### src/rtl/mmio_peripheral_hub.sv
// mmio_peripheral_hub
//   Small memory-mapped peripheral block for a soft CPU. It provides a free
//   running timer with a compare interrupt, a serial RX FIFO, a serial TX
//   holding register, a synchronised game-pad input and a bank of display
//   registers. Everything sits in one 16-word window starting at BASE_ADDR.
//
//   Offset map: 0 TIME (R/W), 1 CMP (R/W), 2 STATUS (R/W1C), 3 SERIAL_RX (R),
//               4 SERIAL_TX (W), 5 GAMEPAD (R), 8.. VREG[0..NUM_VREG-1] (R/W)
//
// Ports
//   Clock, Reset                  rising-edge clock, async active-low reset
//   Addr, WrData, WrEn, RdEn      CPU bus request
//   RdData                        registered read data, zero when not reading
//   Hit                           combinational decode of Addr
//   SerialValid, SerialDataIn     RX word strobe and data (pushed into FIFO)
//   SerialSend, SerialDataOut     one-cycle TX pulse and held TX word
//   GamePad                       asynchronous button inputs
//   VReg                          packed display registers
//   TimerIrq, FifoOverflow        sticky STATUS bits 3 and 2
module mmio_peripheral_hub #(
  parameter int                DATA_W     = 16,
  parameter int                NUM_VREG   = 2,
  parameter int                FIFO_DEPTH = 4,
  parameter int                PRESCALE   = 1,
  parameter logic [DATA_W-1:0] BASE_ADDR  = 16'hFF00
) (
  input  logic                       Clock,
  input  logic                       Reset,
  input  logic [DATA_W-1:0]          Addr,
  input  logic [DATA_W-1:0]          WrData,
  input  logic                       WrEn,
  input  logic                       RdEn,
  output logic [DATA_W-1:0]          RdData,
  output logic                       Hit,
  input  logic                       SerialValid,
  input  logic [DATA_W-1:0]          SerialDataIn,
  output logic                       SerialSend,
  output logic [DATA_W-1:0]          SerialDataOut,
  input  logic [7:0]                 GamePad,
  output logic [NUM_VREG*DATA_W-1:0] VReg,
  output logic                       TimerIrq,
  output logic                       FifoOverflow
);

  localparam int          PTR_W    = $clog2(FIFO_DEPTH);
  localparam int          CNT_W    = PTR_W + 1;
  localparam logic [CNT_W-1:0] FULL_CNT = CNT_W'(FIFO_DEPTH);
  localparam logic [15:0] PRE_LAST = 16'(PRESCALE - 1);

  localparam logic [3:0] OFF_TIME    = 4'd0;
  localparam logic [3:0] OFF_CMP     = 4'd1;
  localparam logic [3:0] OFF_STATUS  = 4'd2;
  localparam logic [3:0] OFF_RX      = 4'd3;
  localparam logic [3:0] OFF_TX      = 4'd4;
  localparam logic [3:0] OFF_GAMEPAD = 4'd5;

  logic [DATA_W-1:0] time_q, cmp_q, rd_data_q, tx_data_q;
  logic [15:0]       presc_q;
  logic              irq_q, ovf_q, send_q;
  logic [DATA_W-1:0] mem [FIFO_DEPTH];
  logic [PTR_W-1:0]  wr_ptr_q, rd_ptr_q;
  logic [CNT_W-1:0]  count_q;
  logic [7:0]        gp_meta_q, gp_sync_q;
  logic [DATA_W-1:0] vreg_q [NUM_VREG];

  logic [3:0]        offset;
  logic              wr_hit, rd_hit;
  logic              time_wr, cmp_wr, status_wr, tx_wr;
  logic              tick, match_set;
  logic [DATA_W-1:0] time_next;
  logic              fifo_empty, fifo_full, pop, push_ok, ovf_set;
  logic [DATA_W-1:0] rd_mux;

  // Address decode: the upper bits select the window, the low nibble the
  // register. A write on the same cycle as a read wins and suppresses the read
  // (and therefore any FIFO pop).
  always_comb begin
    offset    = Addr[3:0];
    Hit       = (Addr[DATA_W-1:4] == BASE_ADDR[DATA_W-1:4]) &&
                ((offset <= OFF_GAMEPAD) ||
                 ((offset >= 4'd8) && (int'(offset) < 8 + NUM_VREG)));
    wr_hit    = WrEn && Hit;
    rd_hit    = RdEn && Hit && !WrEn;
    time_wr   = wr_hit && (offset == OFF_TIME);
    cmp_wr    = wr_hit && (offset == OFF_CMP);
    status_wr = wr_hit && (offset == OFF_STATUS);
    tx_wr     = wr_hit && (offset == OFF_TX);

    // A TIME write restarts the prescaler, so it never ticks in that cycle.
    tick      = !time_wr && (presc_q == PRE_LAST);
    time_next = time_q + 1'b1;
    match_set = tick && (time_next == cmp_q);

    // A push into a full FIFO is only accepted when a pop frees a slot in the
    // same cycle; otherwise the word is dropped and flagged.
    fifo_empty = (count_q == '0);
    fifo_full  = (count_q == FULL_CNT);
    pop        = rd_hit && (offset == OFF_RX) && !fifo_empty;
    push_ok    = SerialValid && (!fifo_full || pop);
    ovf_set    = SerialValid && fifo_full && !pop;
  end

  // Read multiplexer; write-only and unimplemented offsets read as zero.
  always_comb begin
    rd_mux = '0;
    case (offset)
      OFF_TIME:    rd_mux = time_q;
      OFF_CMP:     rd_mux = cmp_q;
      OFF_STATUS:  rd_mux[3:0] = {irq_q, ovf_q, fifo_full, !fifo_empty};
      OFF_RX:      rd_mux = fifo_empty ? '0 : mem[rd_ptr_q];
      OFF_GAMEPAD: rd_mux[7:0] = gp_sync_q;
      default: begin
        for (int i = 0; i < NUM_VREG; i++) begin
          if (offset == 4'(8 + i)) rd_mux = vreg_q[i];
        end
      end
    endcase
  end

  // Timer, compare register and the two sticky status flags. Set events take
  // precedence over a write-one-to-clear in the same cycle.
  always_ff @(posedge Clock or negedge Reset) begin
    if (!Reset) begin
      time_q  <= '0;
      presc_q <= '0;
      cmp_q   <= '1;
      irq_q   <= 1'b0;
      ovf_q   <= 1'b0;
    end else begin
      if (time_wr) begin
        time_q  <= WrData;
        presc_q <= '0;
      end else if (tick) begin
        time_q  <= time_next;
        presc_q <= '0;
      end else begin
        presc_q <= presc_q + 1'b1;
      end
      if (cmp_wr) cmp_q <= WrData;
      if (match_set)                    irq_q <= 1'b1;
      else if (status_wr && WrData[3])  irq_q <= 1'b0;
      if (ovf_set)                      ovf_q <= 1'b1;
      else if (status_wr && WrData[2])  ovf_q <= 1'b0;
    end
  end

  // RX FIFO bookkeeping; the storage array itself needs no reset.
  always_ff @(posedge Clock or negedge Reset) begin
    if (!Reset) begin
      wr_ptr_q <= '0;
      rd_ptr_q <= '0;
      count_q  <= '0;
    end else begin
      if (push_ok) wr_ptr_q <= wr_ptr_q + 1'b1;
      if (pop)     rd_ptr_q <= rd_ptr_q + 1'b1;
      case ({push_ok, pop})
        2'b10:   count_q <= count_q + 1'b1;
        2'b01:   count_q <= count_q - 1'b1;
        default: count_q <= count_q;
      endcase
    end
  end

  always_ff @(posedge Clock) begin
    if (push_ok) mem[wr_ptr_q] <= SerialDataIn;
  end

  // Bus read register, TX holding register, game-pad synchroniser and
  // display registers.
  always_ff @(posedge Clock or negedge Reset) begin
    if (!Reset) begin
      rd_data_q <= '0;
      tx_data_q <= '0;
      send_q    <= 1'b0;
      gp_meta_q <= '0;
      gp_sync_q <= '0;
      for (int i = 0; i < NUM_VREG; i++) vreg_q[i] <= '0;
    end else begin
      rd_data_q <= rd_hit ? rd_mux : '0;
      send_q    <= tx_wr;
      if (tx_wr) tx_data_q <= WrData;
      gp_meta_q <= GamePad;
      gp_sync_q <= gp_meta_q;
      for (int i = 0; i < NUM_VREG; i++) begin
        if (wr_hit && (offset == 4'(8 + i))) vreg_q[i] <= WrData;
      end
    end
  end

  generate
    for (genvar g = 0; g < NUM_VREG; g++) begin : g_vreg
      assign VReg[g*DATA_W +: DATA_W] = vreg_q[g];
    end
  endgenerate

  assign RdData        = rd_data_q;
  assign SerialSend    = send_q;
  assign SerialDataOut = tx_data_q;
  assign TimerIrq      = irq_q;
  assign FifoOverflow  = ovf_q;

endmodule

### config.mk
export PLATFORM = asap7
export DESIGN_NAME = mmio_peripheral_hub
export DESIGN_NICKNAME = d
export VERILOG_FILES = /design/src/rtl/mmio_peripheral_hub.sv
export SDC_FILE = /design/constraint.sdc
export NUM_CORES = 1
export LEC_CHECK = 0
export BUFFER_PORTS_ARGS = -buffer_cell BUFx4_ASAP7_75t_R
export CAP_MARGIN = 5
export CORE_ASPECT_RATIO = 1.1
export CORE_UTILIZATION = 35
export CORNER = BC
export DETAILED_ROUTE_END_ITERATION = 12
export MAX_ROUTING_LAYER = M5
export PLACE_DENSITY = 0.54
export SLEW_MARGIN = 20
export SYNTH_ARGS = -nofsm -noshare
export SYNTH_HDL_FRONTEND = slang
export SYNTH_SLANG_ARGS = --single-unit
### constraint.sdc
# times in ps, capacitances in fF
create_clock -name Clock -period 670 [get_ports Clock]
set_input_delay 100.5 -clock Clock [delete_from_list [all_inputs] [get_ports Clock]]
set_output_delay 100.5 -clock Clock [all_outputs]
set_load 2 [all_outputs]
# == After elaboration in Yosys (flattened, before gate mapping) ==
# Memories as Yosys holds them, arrays and structs flattened.
# Index checks and enable logic that the tools add are counted.
# totals
n_memories,1
ff_bits,138
wordCells,90
ramBits,64
output_inout_bits,68
# op_classes
mux,18
n_reduce_logical,35
order_cmp,3
add_sub_neg,6
n_eq_ne,12
# mem_list
memory,words,width,read_ports,rd_ports_with_merged_regs,write_ports,line_no,text
mem,4,16,1,0,1,60,logic [DATA_W-1:0] mem [FIFO_DEPTH];
# op_table
cell,n
$mux 16,8
$pmux 4 s5,2
$add 16x1->16 const B,2
$pmux 8 s4,1
$logic_and 1x1->1,20
$eq 16x16->1,1
$logic_not 16->1,1
$eq 12x12->1 const B,1
$eq 4x2->1 const B,2
$eq 4x3->1 const B,2
$eq 4x4->1 const B,2
$reduce_bool 2->1,4
$mux 1,6
$pmux 3 s2,1
$logic_not 1->1,5
$add 2x1->2 const B,2
$eq 4x1->1 const B,1
$ge 4x4->1 const B,1
$le 4x3->1 const B,1
$logic_not 4->1,1
$lt 4x4->1 const B,1
$add 3x1->3 const B,1
$eq 3x3->1 const B,1
$logic_not 3->1,1
5 further kinds,6

# == Longest topological paths before layout ==
# Gate-level depths: netlist of run 1.
# depth
depth_word,12
depth_mapped,10
mapped_depth_nobuf,6

# == Worst setup path before layout of run 1 ==
# OpenSTA, ideal clock, no wires.
# synth_path
kind,input to register
startpoint,input port Addr[3]
endpoint,memory mem[1][11]
stages,10
path_buffers,4
arrival_ps,302.4
setup_ps,15.1
setup_slack_ps,352.6
path_cell_list,BUFx4f > OR2x2 > BUFx6f > OR4x1 > OR5x1 > BUFx3 > AO21x2 > BUFx3 > NAND2x1 > OA21x2
# synth_via
elab_chain_cells,12
elab_cells_between_ends,15
# synth_lines
element,line_no,text
"start, declared",29,"input logic [DATA_W-1:0] Addr,"
$ge 4x4->1 or $lt 4x4->1 (tied branches),81,((offset >= 4'd8) && (int'(offset) < 8 + NUM_VREG)));
$logic_and 1x1->1,81,
$logic_or 1x1->1,80,((offset <= OFF_GAMEPAD) ||
$logic_and 1x1->1,79,Hit = (Addr[DATA_W-1:4] == BASE_ADDR[DATA_W-1:4]) &&
$logic_and 1x1->1 (2 in a row),83,rd_hit = RdEn && Hit && !WrEn;
$logic_and 1x1->1 (*) (2 in a row),98,pop = rd_hit && (offset == OFF_RX) && !fifo_empty;
$logic_or 1x1->1 (*),99,push_ok = SerialValid && (!fifo_full || pop);
$logic_and 1x1->1 (*),99,
$mux 1 (*),165,if (push_ok) mem[wr_ptr_q] <= SerialDataIn;
$mux 1 (not written as such) (*),165,
"end, declared",60,
# Every way passes the cells marked *; elsewhere a longest branch is shown, timed or not.

# == Worst setup path in the final report of run 1 ==
# layout_path
startpoint,input port Addr[3]
endpoint,memory mem[3][5]
# Same word-level chain as after synthesis.

==> key figures, run 1 <==
Yosys
  – Synthesis-stage register bit count: ~200
  – Sequential area share after synthesis: a little under half
  – Mapped Avg Cell Area: roughly 0.14 sq um
  – Yosys warns: 1
  – Netlist Area Pre-Place: between 100 and 150 sq um
  – Count of different cell masters after synthesis: 39
  – Mapped Cells: approximately 1100

Layout
  – Share of cells above drive strength 1: 33.3%
  – Post-route cell area: ~170 sq um
  – Fill count: 2131
  – Area taken by multi-input logic gates: ~68 sq um
  – Finished Core Util: between 40% and 50%
  – Antenna cells: 0
  – Commonest non-fill, non-tap cell in the layout: NAND2x1
  – Nets: approximately 1300
  – Area delta synth->final: 16.2%
  – Most frequent cells in the layout: 145 x NAND2x1, 138 x DFFASRHQNx1, 138 x TIEHIx1, 133 x INVx1, 128 x BUFx4
  – Register area: about 71 sq um

Placed design
  – Final HPWL from detailed placement: around 2400 um
  – Routability cong.: roughly 0.61
  – Placed cell areas: 169 sq um
  – Pre-CTS WS: roughly 260 ps
  – # port buffers: 128

Floorplan
  – I/O Pins: ~130
  – # rows: 80
  – Initial Util: 35.3%
  – Die Height: between 20 and 25 um
  – Core ar.: about 420 sq um
  – Chip width: 21.7 um
  – Die area: 515 sq um

Power
  – Peak VDD IR: approximately 2800 uV
  – P_leak: 104 nW
  – Pwr dens: approximately 7300 nW/um^2

STA
  – Final setup margin: between 300 and 400 ps
  – Final worst path period need: between 300 and 400 ps
  – Relative slew margins: between 20% and 30%
  – RSZ-0062 raised after global routing: no
  – Period utilization: 52.3%
  – Setup Skew: 5.45 ps
  – Final setup viols: 0
  – Setup_tns: 0 ps
  – Worst-margin pin slew: approximately 230 ps
  – Final Hold Viols: 0
  – Max Clk Rate: 2850 MHz
  – Final Slew Violations: 0

Global routing
  – Vias in the first global route: 9013
  – First-pass GRT wire length: roughly 5200 um
  – Gr ovfl total: 0
  – Pin count of the biggest net entering global routing: between 80 and 90
  – Total GRT Usage: 10.3%

Clocking
  – CTS root buf: BUFx8
  – CTS clk-pin slew, worst paths: approximately 13 ps
  – CTS buffer count: 13
  – CTS H-tree lvls: 1
  – Post-CTS Setup Bufs: 0
  – Post-CTS Resized: 0
  – Cts hold-fix bufs: 0
  – Clock latency on the worst-skew pair: roughly 60 ps
  – Clock sinks: roughly 200
  – CTS Buffer Depth: 3
  – CTS tree: built

Drt
  – Via Count: between 10000 and 15000
  – WL/cell: between 2 and 2.5 um
  – Vias per inst: just under 7
  – Detailed Routing Iterations Pass 1: 4
  – DR iter-0 viols: roughly 260
  – Antenna violation net count after detailed routing: 0
  – Total Wirelength: ~3400 um
  – Drt drc: 0

Setup path
  – Slowest stage cell on the critical path: AO21x1
  – Slowest stage delay, CP: 88 ps
  – CP Launch Type: primary input
  – Required time worst endpoint: roughly 720 ps
  – Worst-path cell chain: BUFx4 -> OR2x2 -> OR4x1 -> OR5x1 -> AO21x1 -> NAND2x1 -> OA21x2
  – CP endpoint kind: flip-flop
  – Critical path fanouts, max: 32
  – Worst EP arrival: about 400 ps
  – CP top delay family: simple AND/OR/NAND/NOR gates
  – Critical path class: primary input to flip-flop
  – Worst path bufs/invs: 1

Job
  – Maxcap violations: 0

Run status
  – Status: completed

Hold path
  – Type of the worst min-delay path: flip-flop to flip-flop
[cells by family after synthesis]
family,share of synthesized area [%]
XOR/XNOR,4.60
buffers and inverters,7.49
other,0.0292
AO/OA/AOI/OAI,20.5
flip-flops,47.4
AND/OR/NAND/NOR,20.0
[power by group]
part / leakage (nW) / internal [mW] / total (mW) / switching (mW)
registers: 25.2 / 0.515 / 0.586 / 0.0709
logic: 74.4 / 0.196 / 0.344 / 0.148
clock network: 4.44 / 0.179 / 0.346 / 0.167
total: 104 / 0.890 / 1.28 / 0.386
[synthesized netlist by cell type, drive strengths merged]
master / number / area, sq um
OA31: 1 / 0.219
AO21: 60 / 5.28
OA211: 42 / 4.90
OA222: 1 / 0.175
XNOR2: 18 / 2.89
OR3: 30 / 2.76
AO33: 1 / 0.146
AOI21: 4 / 0.467
XOR2: 25 / 4.01
OA21: 121 / 12.3
INV: 134 / 5.89
AND5: 3 / 0.350
NOR3: 2 / 0.321
OAI21: 29 / 3.38
TIEHI: 1 / 0.0437
BUF: 62 / 5.32
DFFASRHQN: 138 / 52.3
AND4: 10 / 1.02
NAND3: 1 / 0.160
OR5: 8 / 0.933
OA22: 1 / 0.146
OR4: 19 / 1.95
NOR2: 30 / 2.62
AND2: 42 / 3.67
AND3: 25 / 2.19
AOI211: 1 / 0.175
OAI22: 6 / 0.875
NAND2: 145 / 12.7
OR2: 14 / 1.25
AO221: 18 / 2.62
DFFHQN: 64 / 18.7
[layer usage]
layer	track usage (%)	vias to the layer above	routed length [um]
M7	-	-	0
M1	-	3814	-
M6	-	0	0
M2	19.5	5716	1470
M5	1.32	0	76
M4	1.89	70	256
M3	15.7	461	1600
[sequential cells by signal, summed over array words and instances (netlist names)]
signal / count
presc_q: 16
wr_ptr_q: 2
mem: 64
cmp_q: 16
gp_meta_q: 8
gp_sync_q: 8
FifoOverflow: 1
count_q: 3
rd_ptr_q: 2
VReg: 32
time_q: 16
TimerIrq: 1
SerialSend: 1
RdData: 16
SerialDataOut: 16
[cell type report]
class / instances / area share, %
clock buffer: 17 / 2.46
timing repair buffer: 135 / 8.06
tie: 138 / 3.47
sequential: 202 / 40.8
clock inverter: 4 / 0.335
tap: 160 / 2.68
multi-input combinational: 657 / 38.8
inverter: 134 / 3.39
[through the flow]
stage,power (mW),hold WS (ps),instances
3_5_place_dp,0.939,31.3,1425
4_1_cts,1.28,29.3,1446
6_report,1.28,28.7,1447
2_1_floorplan,0.897,30.8,1193
3_3_place_gp,0.935,31.3,1423
5_1_grt,1.32,31.3,1447
[worst paths after layout]
check,slack [ps],from,endpoint,cells after the start
worst max-delay path,320,Addr[3],mem[3][5],7
worst min-delay path,29,gp_meta_q[0],gp_sync_q[0],1
worst max register to register,333,count_q[1],mem[3][5],6
worst min register to register,29,gp_meta_q[0],gp_sync_q[0],1
min in group asynchronous,49,Reset,SerialDataOut[2],1
max in group asynchronous,476,Reset,cmp_q[2],2
[worst reg2reg max path: cells and delay by family, from the launching register on]
family          cells  stage delay [ps]
simple gates        4              159
compound gates      2              111
flops               1               57
Note: power is estimated with default switching activity, not from simulation.
==> run 2, diff against run 1 <==
- PLACE_DENSITY: 0.54 -> 0.56
- clock period: 670 -> 305 ps (I/O delays scaled with it)
==> run 2 against run 1 <==
Compared with the run above: worst setup slack worse by 280 ps; via count increased by 1.9%; wire length up 0.53%; total power grew 120%; first-iteration DRC count grew 20%; cell count up 2.9%.
==> key figures, run 2 (synthesis results as in run 1) <==
Run status
  – Status: completed

Placed design
  – # port buffers: 128 (unchanged)
  – Routability cong.: 0.629 (+3.2%)
  – Dpl cells: 1451 (+1.8%)
  – Final HPWL from detailed placement: 2480 um (+2.9%)

Clocking
  – CTS buffer count: 13 (unchanged)
  – Post-CTS Resized: 0 (unchanged)
  – CTS clk-pin slew, worst paths: 12 ps (about the same)
  – Clock latency on the worst-skew pair: 63 ps (+2 ps)
  – CTS tree: built
  – CTS Buffer Depth: 3 (unchanged)
  – CTS H-tree lvls: 1 (unchanged)
  – Post-CTS Setup Bufs: 0 (unchanged)
  – CTS root buf: BUFx8
  – Cts hold-fix bufs: 16 (+16)
  – Clock sinks: 202 (unchanged)

STA
  – Setup_tns: 0 ps (unchanged)
  – Worst-margin pin slew: 177 ps (-48.5 ps)
  – Final worst path period need: roughly 260 ps
  – Setup Skew: 6.29 ps (+0.838 ps)
  – Max Clk Rate: 3830 MHz
  – Relative slew margins: 44.8% (+15 points)
  – Final Slew Violations: 0 (unchanged)
  – Period utilization: 85.7%
  – Final setup viols: 0 (unchanged)
  – RSZ-0062 raised after global routing: no
  – Final Hold Viols: 0 (unchanged)

Layout
  – Share of cells above drive strength 1: 35.4% (+2.1 points)
  – Max FFs per register: 64 (unchanged)
  – Final Non-Filler Cells: 1489 (+2.9%)
  – Fill count: 2143 (+0.56%)
  – Antenna cells: 0 (unchanged)
  – Most frequent cells in the layout: 145 x NAND2x1, 138 x DFFASRHQNx1, 138 x TIEHIx1, 133 x INVx1, 128 x BUFx4
  – Commonest non-fill, non-tap cell in the layout: NAND2x1
  – Reg with most FFs: mem
  – Nets: 1383 (+3.1%)
  – Area delta synth->final: 18.4%

Drt
  – M4 WL post-DR: 271 um (+5.9%)
  – DRT M2 WL: 1460 um (-0.82%)
  – Via Count: 10300 (+1.9%)
  – Drt drc: 0 (unchanged)
  – Total Wirelength: 3420 um (+0.53%)
  – WL/cell: 2.30 um (-2.3%)
  – Detailed Routing Iterations Pass 1: 4 (unchanged)
  – M3 wire length: 1630 um (+1.6%)
  – Vias per inst: 6.88 (-0.99%)
  – Antenna violation net count after detailed routing: 0 (unchanged)
  – DR iter-0 viols: 308 (+20%)

Setup path
  – Slowest stage delay, CP: 59 ps (-29 ps)
  – CP Launch Type: flip-flop
  – CP endpoint kind: flip-flop
  – Worst EP arrival: 308 ps (-92 ps)
  – Critical path class: flip-flop to flip-flop
  – Worst-path cell chain: OR4x1 -> OR4x2 -> OR2x2 -> AO33x2 -> OR5x1 -> OAI21x1
  – Slowest stage cell on the critical path: DFFASRHQNx1
  – Critical path fanouts, max: 6 (-81%)
  – Required time worst endpoint: 352 ps (-368 ps)

Floorplan
  – Initial Util: 35.3% (unchanged)
  – I/O Pins: 129 (unchanged)
  – Die Height: 23.7 um (unchanged)
  – Die area: 515 sq um (unchanged)
  – Core ar.: 425 sq um (unchanged)
  – Chip width: 21.7 um (unchanged)
  – # rows: 80 (unchanged)

Hold path
  – Type of the worst min-delay path: primary input to asynchronous set/reset pin

Global routing
  – Vias in the first global route: 9156 (+1.6%)
  – Total GRT Usage: 10.3% (+0.031 points)
  – Gr ovfl total: 0 (unchanged)
  – Pin count of the biggest net entering global routing: 58 (-28%)
  – First-pass GRT wire length: 5210 um (+0.95%)

Power
  – Pwr dens: 15900 nW/um^2 (+120%)
  – Peak VDD IR: 5700 uV (+110%)
  – P_leak: 109 nW (+4.4%)

Job
  – Maxcap violations: 0 (unchanged)
-- run 2: worst paths after layout --
path	startpoint	endpoint	slack (ps)	cells past startpoint
setup / recovery	time_q[8]	TimerIrq	44	6
hold / removal	Reset	presc_q[1]	2	1
setup reg to reg	time_q[8]	TimerIrq	44	6
hold reg to reg	gp_meta_q[3]	gp_sync_q[3]	29	1
max in group asynchronous	Reset	VReg[14]	209	2
min in group Clock	SerialDataIn[13]	mem[0][13]	3	2
-- run 2: area by class of cell --
cell class	count	area, sq um	share of cell area, %
Tie cell	138	6.04	3.40
Tap cell	160	4.67	2.63
Clock buffer	17	4.23	2.38
Sequential cell	202	71.0	40.0
Timing Repair Buffer	176	17.6	9.90
Multi-Input combinational cell	657	67.5	38.1
Inverter	134	5.89	3.32
Clock inverter	5	0.496	0.279
-- run 2: critical path: cells and delay by family (launching register included) --
kind / cells / cell delay [ps]
and+or+nand+nor: 4 / 142
AOI/OAI and AO/OA: 2 / 43
DFF: 1 / 59
-- run 2: stage by stage --
step | util (%) | power (mW) | setup slack, ps | hold slack, ps | instance area [sq um]
after global routing | 41.8 | 2.91 | 37.0 | 0.303 | 177
final | 41.8 | 2.82 | 43.6 | 1.66 | 177
after global placement | 40.4 | 2.07 | 24.8 | 31.1 | 172
after CTS | 41.8 | 2.84 | 44.9 | 0.710 | 177
after detailed placement | 40.4 | 2.07 | 21.9 | 31.1 | 172
after floorplan | - | 1.97 | 42.3 | 20.0 | 156
-- run 2: power breakdown --
part	internal, mW	leakage [nW]	switching [mW]
clock	0.393	4.50	0.372
combinational	0.438	78.9	0.334
sequential	1.13	25.2	0.150
-- run 2: routing by layer --
metal / global-route usage [%] / part of all wire, % / vias up
M3: 15.6 / 48 / 493
M7: - / 0 / -
M2: 19.9 / 43 / 5789
M4: 1.73 / 7.9 / 72
M5: 1.29 / 2.0 / 0
M6: - / 0 / 0
M1: - / - / 3897
